--- config.mk ---
export PLATFORM = asap7
export DESIGN_NAME = microwave_timer_ctrl
export DESIGN_NICKNAME = d
export VERILOG_FILES = /design/src/rtl/mw_pkg.sv /design/src/rtl/sec_prescaler.sv /design/src/rtl/microwave_timer_ctrl.sv
export SDC_FILE = /design/constraint.sdc
export NUM_CORES = 1
export LEC_CHECK = 0
export ABC_AREA = 1
export BUFFER_PORTS_ARGS = -buffer_cell BUFx3_ASAP7_75t_R
export CORE_ASPECT_RATIO = 1.2
export CORE_UTILIZATION = 45
export CORNER = TC
export CTS_CLUSTER_DIAMETER = 30
export DETAILED_ROUTE_END_ITERATION = 10
export GPL_ROUTABILITY_DRIVEN = 0
export GPL_TIMING_DRIVEN = 0
export PLACE_DENSITY = 0.76
export SYNTH_ARGS = -nofsm -noshare
export SYNTH_HDL_FRONTEND = slang
export SYNTH_SLANG_ARGS = --single-unit
--- constraint.sdc ---
# times in ps, capacitances in fF
create_clock -name clk -period 710 [get_ports clk]
set_input_delay 35.5 -clock clk [delete_from_list [all_inputs] [get_ports clk]]
set_output_delay 35.5 -clock clk [all_outputs]
set_load 0.5 [all_outputs]
--- src/rtl/mw_pkg.sv ---
// Shared types and constants for the microwave cook timer: state encodings,
// the three-digit BCD time value and its decrement/shift helpers.
package mw_pkg;

    localparam int DIGIT_W = 4;

    typedef logic [DIGIT_W-1:0] digit_t;

    localparam digit_t BCD_NINE = 4'd9;
    localparam digit_t BCD_FIVE = 4'd5;
    localparam digit_t BCD_ONE  = 4'd1;

    typedef enum logic [2:0] {
        IDLE    = 3'd0,
        ENTRY   = 3'd1,
        COOKING = 3'd2,
        PAUSED  = 3'd3,
        DONE    = 3'd4
    } state_t;

    typedef struct packed {
        digit_t mins;
        digit_t tens;
        digit_t ones;
    } bcd_time_t;

    // One-second countdown; sec_tens may hold 6-9 and simply counts down from there.
    function automatic bcd_time_t bcd_time_dec(input bcd_time_t t);
        bcd_time_t r;
        r = t;
        if (t.ones != '0) begin
            r.ones = t.ones - BCD_ONE;
        end else if (t.tens != '0) begin
            r.tens = t.tens - BCD_ONE;
            r.ones = BCD_NINE;
        end else if (t.mins != '0) begin
            r.mins = t.mins - BCD_ONE;
            r.tens = BCD_FIVE;
            r.ones = BCD_NINE;
        end
        return r;
    endfunction

    // Keypad entry scrolls digits in from the right; the old minutes digit drops off.
    function automatic bcd_time_t bcd_shift_in(input bcd_time_t t, input digit_t d);
        bcd_time_t r;
        r.mins = t.tens;
        r.tens = t.ones;
        r.ones = d;
        return r;
    endfunction

endpackage

--- src/rtl/sec_prescaler.sv ---
// Divides clk down to a one-second tick; counts 0..TICKS_PER_SEC-1 while enabled
// and pulses tick for the cycle in which it wraps.
module sec_prescaler #(
    parameter int TICKS_PER_SEC = 100
) (
    input  logic clk,
    input  logic reset,
    input  logic en,
    input  logic clr,
    output logic tick
);

    localparam int CW = (TICKS_PER_SEC > 1) ? $clog2(TICKS_PER_SEC) : 1;
    localparam logic [CW-1:0] LAST = CW'(TICKS_PER_SEC - 1);

    logic [CW-1:0] count_reg;

    // tick must not depend on clr: the controller derives clr from its next state.
    assign tick = en && (count_reg == LAST);

    always_ff @(posedge clk or posedge reset) begin
        if (reset) begin
            count_reg <= '0;
        end else if (clr) begin
            count_reg <= '0;
        end else if (en) begin
            count_reg <= (count_reg == LAST) ? '0 : count_reg + CW'(1);
        end
    end

endmodule

--- src/rtl/microwave_timer_ctrl.sv ---
// Microwave cook-timer controller: keypad BCD entry, per-second countdown,
// door/pause handling, magnetron enable and timed completion beep.
module microwave_timer_ctrl
    import mw_pkg::*;
#(
    parameter int TICKS_PER_SEC = 100,
    parameter int BEEP_SECS     = 3
) (
    input  logic       clk,
    input  logic       reset,
    input  logic       key_valid,
    input  logic [3:0] key_digit,
    input  logic       start,
    input  logic       stop_clear,
    input  logic       door_closed,
    output logic [3:0] sec_ones,
    output logic [3:0] sec_tens,
    output logic [3:0] mins,
    output logic       mag_on,
    output logic       beep,
    output logic [2:0] state_o
);

    localparam int BCW = (BEEP_SECS > 1) ? $clog2(BEEP_SECS) : 1;
    localparam logic [BCW-1:0] BEEP_LAST = BCW'(BEEP_SECS - 1);

    state_t         state_reg, state_next;
    bcd_time_t      time_reg, time_next, time_dec_val;
    logic [BCW-1:0] beep_cnt_reg, beep_cnt_next;
    logic           mag_on_reg, beep_reg;
    logic           tick, presc_en, presc_clr;
    logic           key_ok, time_zero, dec_zero;

    // The prescaler restarts from zero on every state change so a resumed or
    // new timed phase always gets a full first second.
    assign presc_en  = (state_reg == COOKING) || (state_reg == DONE);
    assign presc_clr = !presc_en || (state_next != state_reg);

    sec_prescaler #(
        .TICKS_PER_SEC(TICKS_PER_SEC)
    ) u_sec_prescaler (
        .clk  (clk),
        .reset(reset),
        .en   (presc_en),
        .clr  (presc_clr),
        .tick (tick)
    );

    always_comb begin
        state_next    = state_reg;
        time_next     = time_reg;
        beep_cnt_next = beep_cnt_reg;
        key_ok        = key_valid && (key_digit <= BCD_NINE);
        time_dec_val  = bcd_time_dec(time_reg);
        time_zero     = (time_reg == '0);
        dec_zero      = (time_dec_val == '0);

        case (state_reg)
            IDLE, ENTRY: begin
                if (stop_clear) begin
                    if (state_reg == ENTRY) begin
                        time_next  = '0;
                        state_next = IDLE;
                    end
                end else if (start) begin
                    if (door_closed && !time_zero) begin
                        state_next = COOKING;
                    end
                end else if (key_ok) begin
                    time_next  = bcd_shift_in(time_reg, key_digit);
                    state_next = ENTRY;
                end
            end
            COOKING: begin
                // Completion outranks a door opening in the same cycle.
                if (stop_clear) begin
                    state_next = PAUSED;
                end else if (tick && dec_zero) begin
                    time_next     = '0;
                    beep_cnt_next = '0;
                    state_next    = DONE;
                end else if (!door_closed) begin
                    state_next = PAUSED;
                end else if (tick) begin
                    time_next = time_dec_val;
                end
            end
            PAUSED: begin
                if (stop_clear) begin
                    time_next  = '0;
                    state_next = IDLE;
                end else if (start && door_closed) begin
                    state_next = COOKING;
                end
            end
            DONE: begin
                // Any user event silences the beeper and is otherwise swallowed.
                if (stop_clear || start || key_valid) begin
                    state_next = IDLE;
                end else if (tick) begin
                    if (beep_cnt_reg == BEEP_LAST) begin
                        state_next = IDLE;
                    end else begin
                        beep_cnt_next = beep_cnt_reg + BCW'(1);
                    end
                end
            end
            default: begin
                time_next  = '0;
                state_next = IDLE;
            end
        endcase
    end

    always_ff @(posedge clk or posedge reset) begin
        if (reset) begin
            state_reg    <= IDLE;
            time_reg     <= '0;
            beep_cnt_reg <= '0;
            mag_on_reg   <= 1'b0;
            beep_reg     <= 1'b0;
        end else begin
            state_reg    <= state_next;
            time_reg     <= time_next;
            beep_cnt_reg <= beep_cnt_next;
            mag_on_reg   <= (state_next == COOKING);
            beep_reg     <= (state_next == DONE);
        end
    end

    assign mins     = time_reg.mins;
    assign sec_tens = time_reg.tens;
    assign sec_ones = time_reg.ones;
    assign mag_on   = mag_on_reg;
    assign beep     = beep_reg;
    assign state_o  = state_reg;

endmodule

==> impl_metrics.env, run 1 <==
export IMPL_fillers=364
export IMPL_dr_wl_m3_um=318
export IMPL_synth_area_sq_um=30.1
export IMPL_crit_path_start_kind="flop"
export IMPL_die_area_sq_um=104
export IMPL_final_layout_size_suffix_gt1_share_pct=23.0
export IMPL_wl_per_cell_um=1.58
export IMPL_grt_pass1_wl_um=960
export IMPL_overflow=0
export IMPL_synth_area_top_cells="DFFASRHQNx1, NOR2x1, OAI21x1"
export IMPL_drt_initial_drc_count=19
export IMPL_cts_setup_buffers=0
export IMPL_tns_ps=0
export IMPL_antenna_cells=0
export IMPL_crit_fanout=10
export IMPL_synthDistinctLibCells=28
export IMPL_clkSlewWorstSetupHoldPaths_ps=46
export IMPL_synth_top_cell_area_share_pct=31.5
export IMPL_busiest_layer="M3"
export IMPL_ff2ff_setup_slack_ps=259
export IMPL_cts_num_sinks=25
export IMPL_route_m4_wl_um=42
export IMPL_area_delta_synth_final_pct=18.5
export IMPL_min_period_ps=451
export IMPL_crit_arrival_ps=488
export IMPL_crit_slowest_cell="DFFASRHQNx1"
export IMPL_cts_hold_buf=1
export IMPL_start_util_pct=47.1
export IMPL_syn_area_per_cell_sq_um=0.123
export IMPL_synth_seq_cells=25
export IMPL_fin_crit_sh_pct=63.5
export IMPL_drt_m2_wl_um=202
export IMPL_grt_max_degree=26
export IMPL_clk_latency_ps=52
export IMPL_ff_latch_area_sq_um=9.48
export IMPL_ys_seq_area_share_pct=31.5
export IMPL_critPathKind="flop to flop"
export IMPL_cts_resized=0
export IMPL_grt_m4_usage_pct=1.68
export IMPL_io_pins=27
export IMPL_slew_viol_final=0
export IMPL_grt_m3_usage_pct=16.3
export IMPL_routed_wl_um=575
export IMPL_ir_drop_v=0.00163
export IMPL_grt_m2_usage_pct=14.8
export IMPL_drc_errors=0
export IMPL_hold_path_class="primary input to flop"
export IMPL_multi_input_comb_area_sq_um=17.9
export IMPL_critical_path_cell_chain="NAND2x1 > NOR2x2 > AND2x4 > NAND2x2 > OAI21x1 > NOR2x1 > NAND2x1 > OAI21x1 > INVx2 > AOI21x1 > BUFx2 > AO21x1"
export IMPL_place_ws_ps=271
export IMPL_hpwl_um=460
export IMPL_fmaxAchievable_mhz=2220
export IMPL_clockBufferDepth=2
export IMPL_end_kind="flop"
export IMPL_coreArea_sq_um=63.9
export IMPL_dr_pass1_iters=3
export IMPL_finClkSkew_ps=5.53
export IMPL_rsz0062_at_grt="no"
export IMPL_cp_required_ps=748
export IMPL_max_stage_delay_ps=84
export IMPL_p_leak_nw=25.7
export IMPL_dieHeight_um=11.0
export IMPL_syn_inst=245
export IMPL_nNetsFinal=311
export IMPL_yosys_warnings=1
export IMPL_port_buffers=26
export IMPL_worst_pin_slew_ps=220
export IMPL_finalSetupViolations=0
export IMPL_status="complete, no violations"
export IMPL_cts_tree="done"
export IMPL_synth_area_leader_cell="DFFASRHQNx1"
export IMPL_relSlewSlack_pct=31.4
export IMPL_grt_pass1_vias=2059
export IMPL_rows=32
export IMPL_fp_dieW_um=9.47
export IMPL_track_usage_pct=7.12
export IMPL_htreeDepth=1
export IMPL_setup_slack_ps=259
export IMPL_ant_nets=0
export IMPL_cts_made_buffers=3
export IMPL_largest_reg_flops=7
export IMPL_drt_vias_per_instance=6.02
export IMPL_hold_viol=0
export IMPL_drv_cap=0
export IMPL_cts_root_buf="BUFx2"
export IMPL_p_per_area_nw_per_um2=9430
export IMPL_dr_total_vias=2192
path summary, 6_finish.rpt:
| check | start | end | cells past startpoint |
|---|---|---|---|
| min in group asynchronous | reset | sec_ones[1] | 2 |
| min reg2reg | beep_cnt_reg[0] | beep_cnt_reg[0] | 2 |
| max | sec_ones[2] | mins[0] | 12 |
| max in group asynchronous | reset | beep_cnt_reg[1] | 2 |
| max reg2reg | sec_ones[2] | mins[0] | 12 |
| min | door_closed | state_o[0] | 3 |
routing by layer:
metal  vias up  part of all wire [%]
M4          22                   7.3
M3         101                    55
M1         874                     -
M5           0                   2.1
M7           -                     0
M2        1195                    35
M6           0                     0
critical path: cells and delay by family (launching register included):
kind / cells / cell delay (ps)
flops: 1 / 84
compound gates: 4 / 109
buf+inv: 2 / 68
simple gates: 6 / 169
cells by family (layout without fill, tap and decap cells):
family          after synthesis  after routing  share of synthesized area, %
compound gates               61             61                          22.2
other cells                   1             25                         0.145
simple gates                 99             99                          33.5
flops                        25             25                          31.5
xor+xnor                      7              7                          3.73
buf+inv                      52             83                          8.96
metrics by stage:
| step | area, sq um | std cells | util, % | total power, mW | hold slack, ps |
|---|---|---|---|---|---|
| after floorplan | 31.2 | 269 | - | 0.278 | 36.7 |
| after global placement | 35.3 | 359 | 55.2 | 0.317 | 56.8 |
| final | 35.7 | 364 | 55.8 | 0.336 | 8.03 |
| after global routing | 35.7 | 364 | 55.8 | 0.351 | 5.01 |
| after detailed placement | 35.3 | 359 | 55.2 | 0.319 | 56.1 |
| after CTS | 35.7 | 364 | 55.8 | 0.338 | 5.62 |
report_power, final:
| part | internal, mW | switching (mW) | total [mW] |
|---|---|---|---|
| Combinational | 0.0955 | 0.157 | 0.253 |
| Clock | 0.00513 | 0.0136 | 0.0187 |
| Sequential | 0.0486 | 0.0160 | 0.0646 |
| Total | 0.149 | 0.187 | 0.336 |
cells in the final DEF (no fill, tap or decap), types with 2 or more instances in the layout:
master and instances:
NAND2x2 4, NAND2x1 22, INVx1 41, BUFx3 27, NOR2x2 2, NOR2x1 38, XOR2x2 3, NOR3x1 10
OAI22x1 2, OA21x2 4, OR3x1 4, XNOR2x2 4, AO32x1 9, DFFASRHQNx1 25, AND2x2 7, BUFx2 8
TIEHIx1 25, OAI21x1 17, INVx2 4, AND3x1 6, BUFx6f 2, NAND3x1 4, AOI21x1 11, AO21x1 16
Yosys cell counts (all sizes together):
master	instances
AO21	16
OAI22	2
NAND2	26
AND3	6
BUF	7
NAND3	4
NOR3	10
AO32	9
INV	45
AO221	1
AOI21	11
AND2	8
DFFASRHQN	25
OA21	4
OA211	1
NOR2	40
XNOR2	4
OR2	1
OR3	4
XOR2	3
TIEHI	1
OAI21	17
final cells by class:
type / count / share of cell area (%)
Buffer: 7 / 1.88
Clock buffer: 3 / 0.613
Clock inverter: 1 / 0.245
Inverter: 45 / 5.68
Multi-Input combinational cell: 167 / 50.1
Sequential cell: 25 / 26.6
Tap cell: 64 / 5.23
Tie cell: 25 / 3.06
Timing Repair Buffer: 27 / 6.58
Power figures use the tool's default switching activity.
==> run 2: changes to the inputs <==
==> constraint.sdc (replaced) <==
# times in ps, capacitances in fF
create_clock -name clk -period 440 [get_ports clk]
set_input_delay 22 -clock clk [delete_from_list [all_inputs] [get_ports clk]]
set_output_delay 22 -clock clk [all_outputs]
set_load 0.5 [all_outputs]
==> impl_metrics.env, run 2 (synthesis gave the netlist of run 1 again) <==
export IMPL_status="complete, no violations"
export IMPL_cp_top_family="simple AND/OR/NAND/NOR gates"
export IMPL_p_comb_share_pct=76.3
export IMPL_worstSetupStartpoint="sec_tens[0]"
export IMPL_fin_crit_sh_pct=95.0
export IMPL_hpwl_um=460
export IMPL_cp_common_cell="NOR2x1"
export IMPL_critPathBufInv=2
export IMPL_ant_nets=0
export IMPL_ir_drop_v=0.00265
export IMPL_crit_slowest_cell="DFFASRHQNx1"
export IMPL_die_area_sq_um=104
export IMPL_net_switching_power_uw=305
export IMPL_multi_input_comb_area_sq_um=17.9
export IMPL_p_per_area_nw_per_um2=15200
export IMPL_drt_initial_drc_count=18
export IMPL_rsz0062_at_grt="no"
export IMPL_dr_pass1_iters=2
export IMPL_hold_path_class="primary input to flop"
export IMPL_p_clk_share_pct=5.5
export IMPL_tns_ps=0
export IMPL_r2r_start="sec_tens[0]"
export IMPL_ff2ff_setup_slack_ps=22
export IMPL_final_layout_size_suffix_gt1_share_pct=25.7
export IMPL_relSlewSlack_pct=31.8
export IMPL_wl_per_cell_um=1.55
export IMPL_routed_wl_um=583
export IMPL_min_period_ps=418
export IMPL_power_switching_share_pct=54.9
export IMPL_final_common_cell="INVx1"
export IMPL_io_pins=27
export IMPL_dieHeight_um=11.0
export IMPL_hold_ws_ps=4.68
export IMPL_slew_viol_final=0
export IMPL_cts_num_sinks=25
export IMPL_drt_vias_per_instance=5.90
export IMPL_largest_reg_flops=7
export IMPL_endpoint="mins[0]"
export IMPL_cp_required_ps=478
export IMPL_finClkSkew_ps=5.17
export IMPL_grt_pass1_wl_um=968
export IMPL_start_util_pct=47.1
export IMPL_finalSetupViolations=0
export IMPL_r2r_end="mins[0]"
export IMPL_fp_dieW_um=9.47
export IMPL_crit_fanout=10
export IMPL_crit_arrival_ps=456
export IMPL_overflow=0
export IMPL_hold_viol=0
export IMPL_rr_worst_depth=13
export IMPL_clkSlewWorstSetupHoldPaths_ps=47
export IMPL_dr_total_vias=2213
export IMPL_p_leak_nw=27.0
export IMPL_area_delta_synth_final_pct=21.5
export IMPL_antenna_cells=0
export IMPL_cts_tree="done"
export IMPL_htreeDepth=1
export IMPL_max_stage_delay_ps=87
export IMPL_drc_errors=0
export IMPL_fillers=360
export IMPL_critPathKind="flop to flop"
export IMPL_crit_path_start_kind="flop"
export IMPL_clk_latency_ps=52
export IMPL_seqPwrFrac_pct=18.2
export IMPL_ff_latch_area_sq_um=9.48
export IMPL_grt_max_degree=26
export IMPL_rows=32
export IMPL_cts_made_buffers=3
export IMPL_final_cell_mix="INVx1, NOR2x1, BUFx3"
export IMPL_end_kind="flop"
export IMPL_drv_cap=0
export IMPL_worst_pin_slew_ps=218
export IMPL_intPower_uw=251
export IMPL_fmaxAchievable_mhz=2390
export IMPL_worstSetupPathDepth=13
export IMPL_clockBufferDepth=2
export IMPL_critical_path_cell_chain="NAND2x2 > NOR2x1 > NAND2x1 > NOR2x2 > OAI21x1 > NOR2x1 > NAND2x1 > OAI21x1 > INVx2 > AOI21x1 > BUFx6f > NOR2x1 > AO21x1"
export IMPL_track_usage_pct=7.17
export IMPL_nNetsFinal=322
export IMPL_port_buffers=26
export IMPL_cts_root_buf="BUFx2"
export IMPL_coreArea_sq_um=63.9
export IMPL_grt_pass1_vias=2093
[run 2: worst min path at each step]
stage            startpoint          end  slack (ps)  cells after the start
2_1_floorplan   door_closed   state_o[0]          23                      1
3_3_place_gp    door_closed   state_o[0]          43                      2
6_report       key_digit[2]  sec_ones[2]           5                      3
4_1_cts        key_digit[2]  sec_ones[2]           2                      3
3_5_place_dp    door_closed   state_o[0]          43                      2
5_1_grt        key_digit[2]  sec_ones[2]         0.7                      3
[run 2: through the flow]
stage | std cells | power [mW] | instance area [sq um] | setup WS, ps | utilization [%]
2_1_floorplan | 269 | 0.449 | 31.2 | 43.4 | -
3_3_place_gp | 359 | 0.512 | 35.3 | 1.98 | 55.2
3_5_place_dp | 359 | 0.514 | 35.3 | 0.664 | 55.2
4_1_cts | 372 | 0.550 | 36.3 | 0.737 | 56.8
5_1_grt | 375 | 0.579 | 36.6 | 5.80 | 57.2
6_report | 375 | 0.556 | 36.6 | 22.2 | 57.2
[run 2: per-layer routing]
metal	wire length [um]	track usage (%)
M2	202	14.8
M3	323	16.5
M6	0	0
M5	11	1.33
M7	0	0
M4	46	1.72
[run 2: cell type report]
class                      instances  share of cell area (%)
inverter                          45                    5.54
clock buffer                       3                   0.598
tap                               64                    5.10
buffer                             7                    1.87
sequential                        25                    25.9
timing repair buffer              38                    8.85
clock inverter                     1                   0.239
multi-input combinational        167                    48.9
tie                               25                    2.99
[run 2: power groups by stage]
stage	Clock, mW	Combinational (mW)	Sequential, mW
2_1_floorplan	0	0.346	0.103
3_3_place_gp	0	0.406	0.106
3_5_place_dp	0	0.407	0.107
4_1_cts	0.0317	0.416	0.102
5_1_grt	0.0331	0.443	0.103
6_report	0.0305	0.424	0.101
[run 2: repair_timing]
action,4_1_cts,5_1_grt
endpoints found under the hold margin,6,0
hold buffers,6,0
setup buffers,3,3
pin swaps,0,1
setup endpoints to repair,10,12
gates resized for setup,0,1
[run 2: worst reg2reg max path, stage delays in order, from the launching register on]
cell	delay [ps]
DFFASRHQNx1	87
NAND2x2	31
NOR2x1	33
NAND2x1	41
NOR2x2	24
OAI21x1	18
NOR2x1	16
NAND2x1	19
OAI21x1	25
INVx2	23
AOI21x1	24
BUFx6f	31
NOR2x1	14
AO21x1	18
==> run 3: changes to the inputs <==
--- a/config.mk
+++ b/config.mk
@@ -8,13 +8,14 @@
 export ABC_AREA = 1
 export BUFFER_PORTS_ARGS = -buffer_cell BUFx3_ASAP7_75t_R
 export CORE_ASPECT_RATIO = 1.2
-export CORE_UTILIZATION = 45
+export CORE_UTILIZATION = 40
 export CORNER = TC
 export CTS_CLUSTER_DIAMETER = 30
 export DETAILED_ROUTE_END_ITERATION = 10
 export GPL_ROUTABILITY_DRIVEN = 0
 export GPL_TIMING_DRIVEN = 0
-export PLACE_DENSITY = 0.76
+export PLACE_DENSITY = 0.7
+export SLEW_MARGIN = 20
 export SYNTH_ARGS = -nofsm -noshare
 export SYNTH_HDL_FRONTEND = slang
 export SYNTH_SLANG_ARGS = --single-unit
==> impl_metrics.env, run 3 (synthesis gave the netlist of run 1 again) <==
export IMPL_status="complete, no violations"
export IMPL_finClkSkew_ps=6.29
export IMPL_clockBufferDepth=2
export IMPL_hold_path_class="primary input to flop"
export IMPL_grt_pass1_vias=2134
export IMPL_slew_viol_final=0
export IMPL_critPathKind="flop to flop"
export IMPL_rsz0062_at_grt="no"
export IMPL_coreArea_sq_um=72.4
export IMPL_drv_cap=0
export IMPL_drt_initial_drc_count=23
export IMPL_placed_cells=363
export IMPL_cts_num_sinks=25
export IMPL_drc_errors=0
export IMPL_track_usage_pct=6.30
export IMPL_htreeDepth=1
export IMPL_p_per_area_nw_per_um2=15500
export IMPL_crit_arrival_ps=459
export IMPL_area_delta_synth_final_pct=24.9
export IMPL_cts_tree="done"
export IMPL_io_pins=27
export IMPL_hold_path_end="sec_ones[0]"
export IMPL_p_leak_nw=28.3
export IMPL_critPathBufInv=2
export IMPL_final_cell_mix="BUFx3, INVx1, NOR2x1"
export IMPL_final_common_cell="BUFx3"
export IMPL_intPower_uw=271
export IMPL_worstHoldPathCells=3
export IMPL_clkSlewWorstSetupHoldPaths_ps=45
export IMPL_fmaxAchievable_mhz=2370
export IMPL_final_area_sq_um=37.6
export IMPL_cts_root_buf="BUFx2"
export IMPL_critical_path_cell_chain="NAND2x2 > NOR2x2 > AND2x4 > NAND2x1 > AOI21x1 > NOR2x1 > NAND2x1 > OAI21x1 > INVx2 > AOI21x1 > BUFx3 > AO21x1"
export IMPL_tns_ps=0
export IMPL_cp_top_family="simple AND/OR/NAND/NOR gates"
export IMPL_hold_viol=0
export IMPL_final_layout_size_suffix_gt1_share_pct=28.4
export IMPL_dr_total_vias=2268
export IMPL_net_switching_power_uw=312
export IMPL_rr_worst_depth=12
export IMPL_crit_path_start_kind="flop"
export IMPL_rows=34
export IMPL_finalSetupViolations=0
export IMPL_routed_wl_um=577
export IMPL_relSlewSlack_pct=34.6
export IMPL_p_clk_share_pct=5.2
export IMPL_fin_crit_sh_pct=95.8
export IMPL_ant_nets=0
export IMPL_r2r_end="mins[2]"
export IMPL_worst_pin_slew_ps=209
export IMPL_drt_vias_per_instance=5.85
export IMPL_largest_reg_flops=7
export IMPL_wl_per_cell_um=1.49
export IMPL_start_util_pct=41.6
export IMPL_crit_fanout=10
export IMPL_place_area_sq_um=35.4
export IMPL_dr_pass1_iters=2
export IMPL_port_buffers=26
export IMPL_p_comb_share_pct=77.5
export IMPL_clk_latency_ps=53
export IMPL_end_kind="flop"
export IMPL_cts_made_buffers=3
export IMPL_fp_dieW_um=9.92
export IMPL_nNetsFinal=331
export IMPL_dieHeight_um=11.5
export IMPL_max_stage_delay_ps=88
export IMPL_ff2ff_setup_slack_ps=19
export IMPL_ir_drop_v=0.00363
export IMPL_seqPwrFrac_pct=17.3
export IMPL_power_uw=583
export IMPL_hpwl_um=454
export IMPL_grt_pass1_wl_um=955
export IMPL_r2r_start="sec_ones[2]"
export IMPL_overflow=0
export IMPL_min_period_ps=421
export IMPL_fin_cells=388
export IMPL_hp_start="key_digit[0]"
export IMPL_crit_slowest_cell="DFFASRHQNx1"
export IMPL_antenna_cells=0
export IMPL_power_switching_share_pct=53.5
export IMPL_cp_required_ps=478
export IMPL_grt_max_degree=26
export IMPL_die_area_sq_um=114
run 3: changes by cell type in the layout (fill, tap and decap cells not counted), sizes merged:
cell / delta
BUF: +9
run 3: what timing repair did:
action / CTS / global route
hold endpoints to repair: 5 / 0
setup buffers: 1 / 15
gates resized for setup: 1 / 2
hold buffers: 5 / 0
setup endpoints to repair: 10 / 11
pin swaps: 0 / 3
run 3: worst reg2reg max path, delay by kind of cell (launching register included):
kind	cells	stage delay (ps)
buf+inv	2	63
simple gates	6	152
flops	1	88
compound gates	4	104
run 3: worst max path at each step:
stage / start / to / slack, ps / depth (start not counted)
floorplan: sec_ones[2] / mins[0] / 43 / 12
finish: sec_ones[2] / mins[2] / 19 / 12
global placement: sec_ones[2] / mins[2] / 1 / 12
CTS: sec_tens[0] / mins[1] / 0.09 / 13
detailed placement: sec_ones[2] / mins[2] / 1 / 12
global route: sec_ones[2] / sec_tens[2] / 0.07 / 13
run 3: through the flow:
step	utilization, %	worst slack [ps]	hold slack [ps]
floorplan	-	43.4	23.2
global placement	48.9	1.46	42.5
detailed placement	48.9	1.30	42.6
CTS	50.1	0.0909	0.303
global route	52.0	0.0655	0.835
finish	52.0	18.6	1.09
run 3: power groups by stage:
stage | Sequential [mW] | Clock (mW) | Combinational, mW
after CTS | 0.104 | 0.0312 | 0.412
final | 0.101 | 0.0304 | 0.452
after floorplan | 0.103 | 0 | 0.346
after global routing | 0.102 | 0.0329 | 0.474
after global placement | 0.106 | 0 | 0.406
after detailed placement | 0.106 | 0 | 0.408
run 3: area by class of cell:
class | instances | area (sq um)
repair buffers | 47 | 4.04
flip-flops and latches | 25 | 9.48
multi-input cells | 167 | 18.0
clock inverters | 1 | 0.0875
fillers | 413 | 34.8
plain buffers | 7 | 0.685
clock buffers | 3 | 0.219
inverters | 45 | 2.03
tie cells | 25 | 1.09
well taps | 68 | 1.98
run 3: per-layer routing:
| layer | GRT usage, % | wire length [um] | vias to the layer above |
|---|---|---|---|
| M1 | - | - | 914 |
| M2 | 13.5 | 212 | 1227 |
| M3 | 13.9 | 307 | 111 |
| M4 | 1.53 | 43 | 16 |
| M5 | 1.38 | 14 | 0 |
| M6 | 0 | 0 | 0 |
| M7 | 0 | 0 | - |
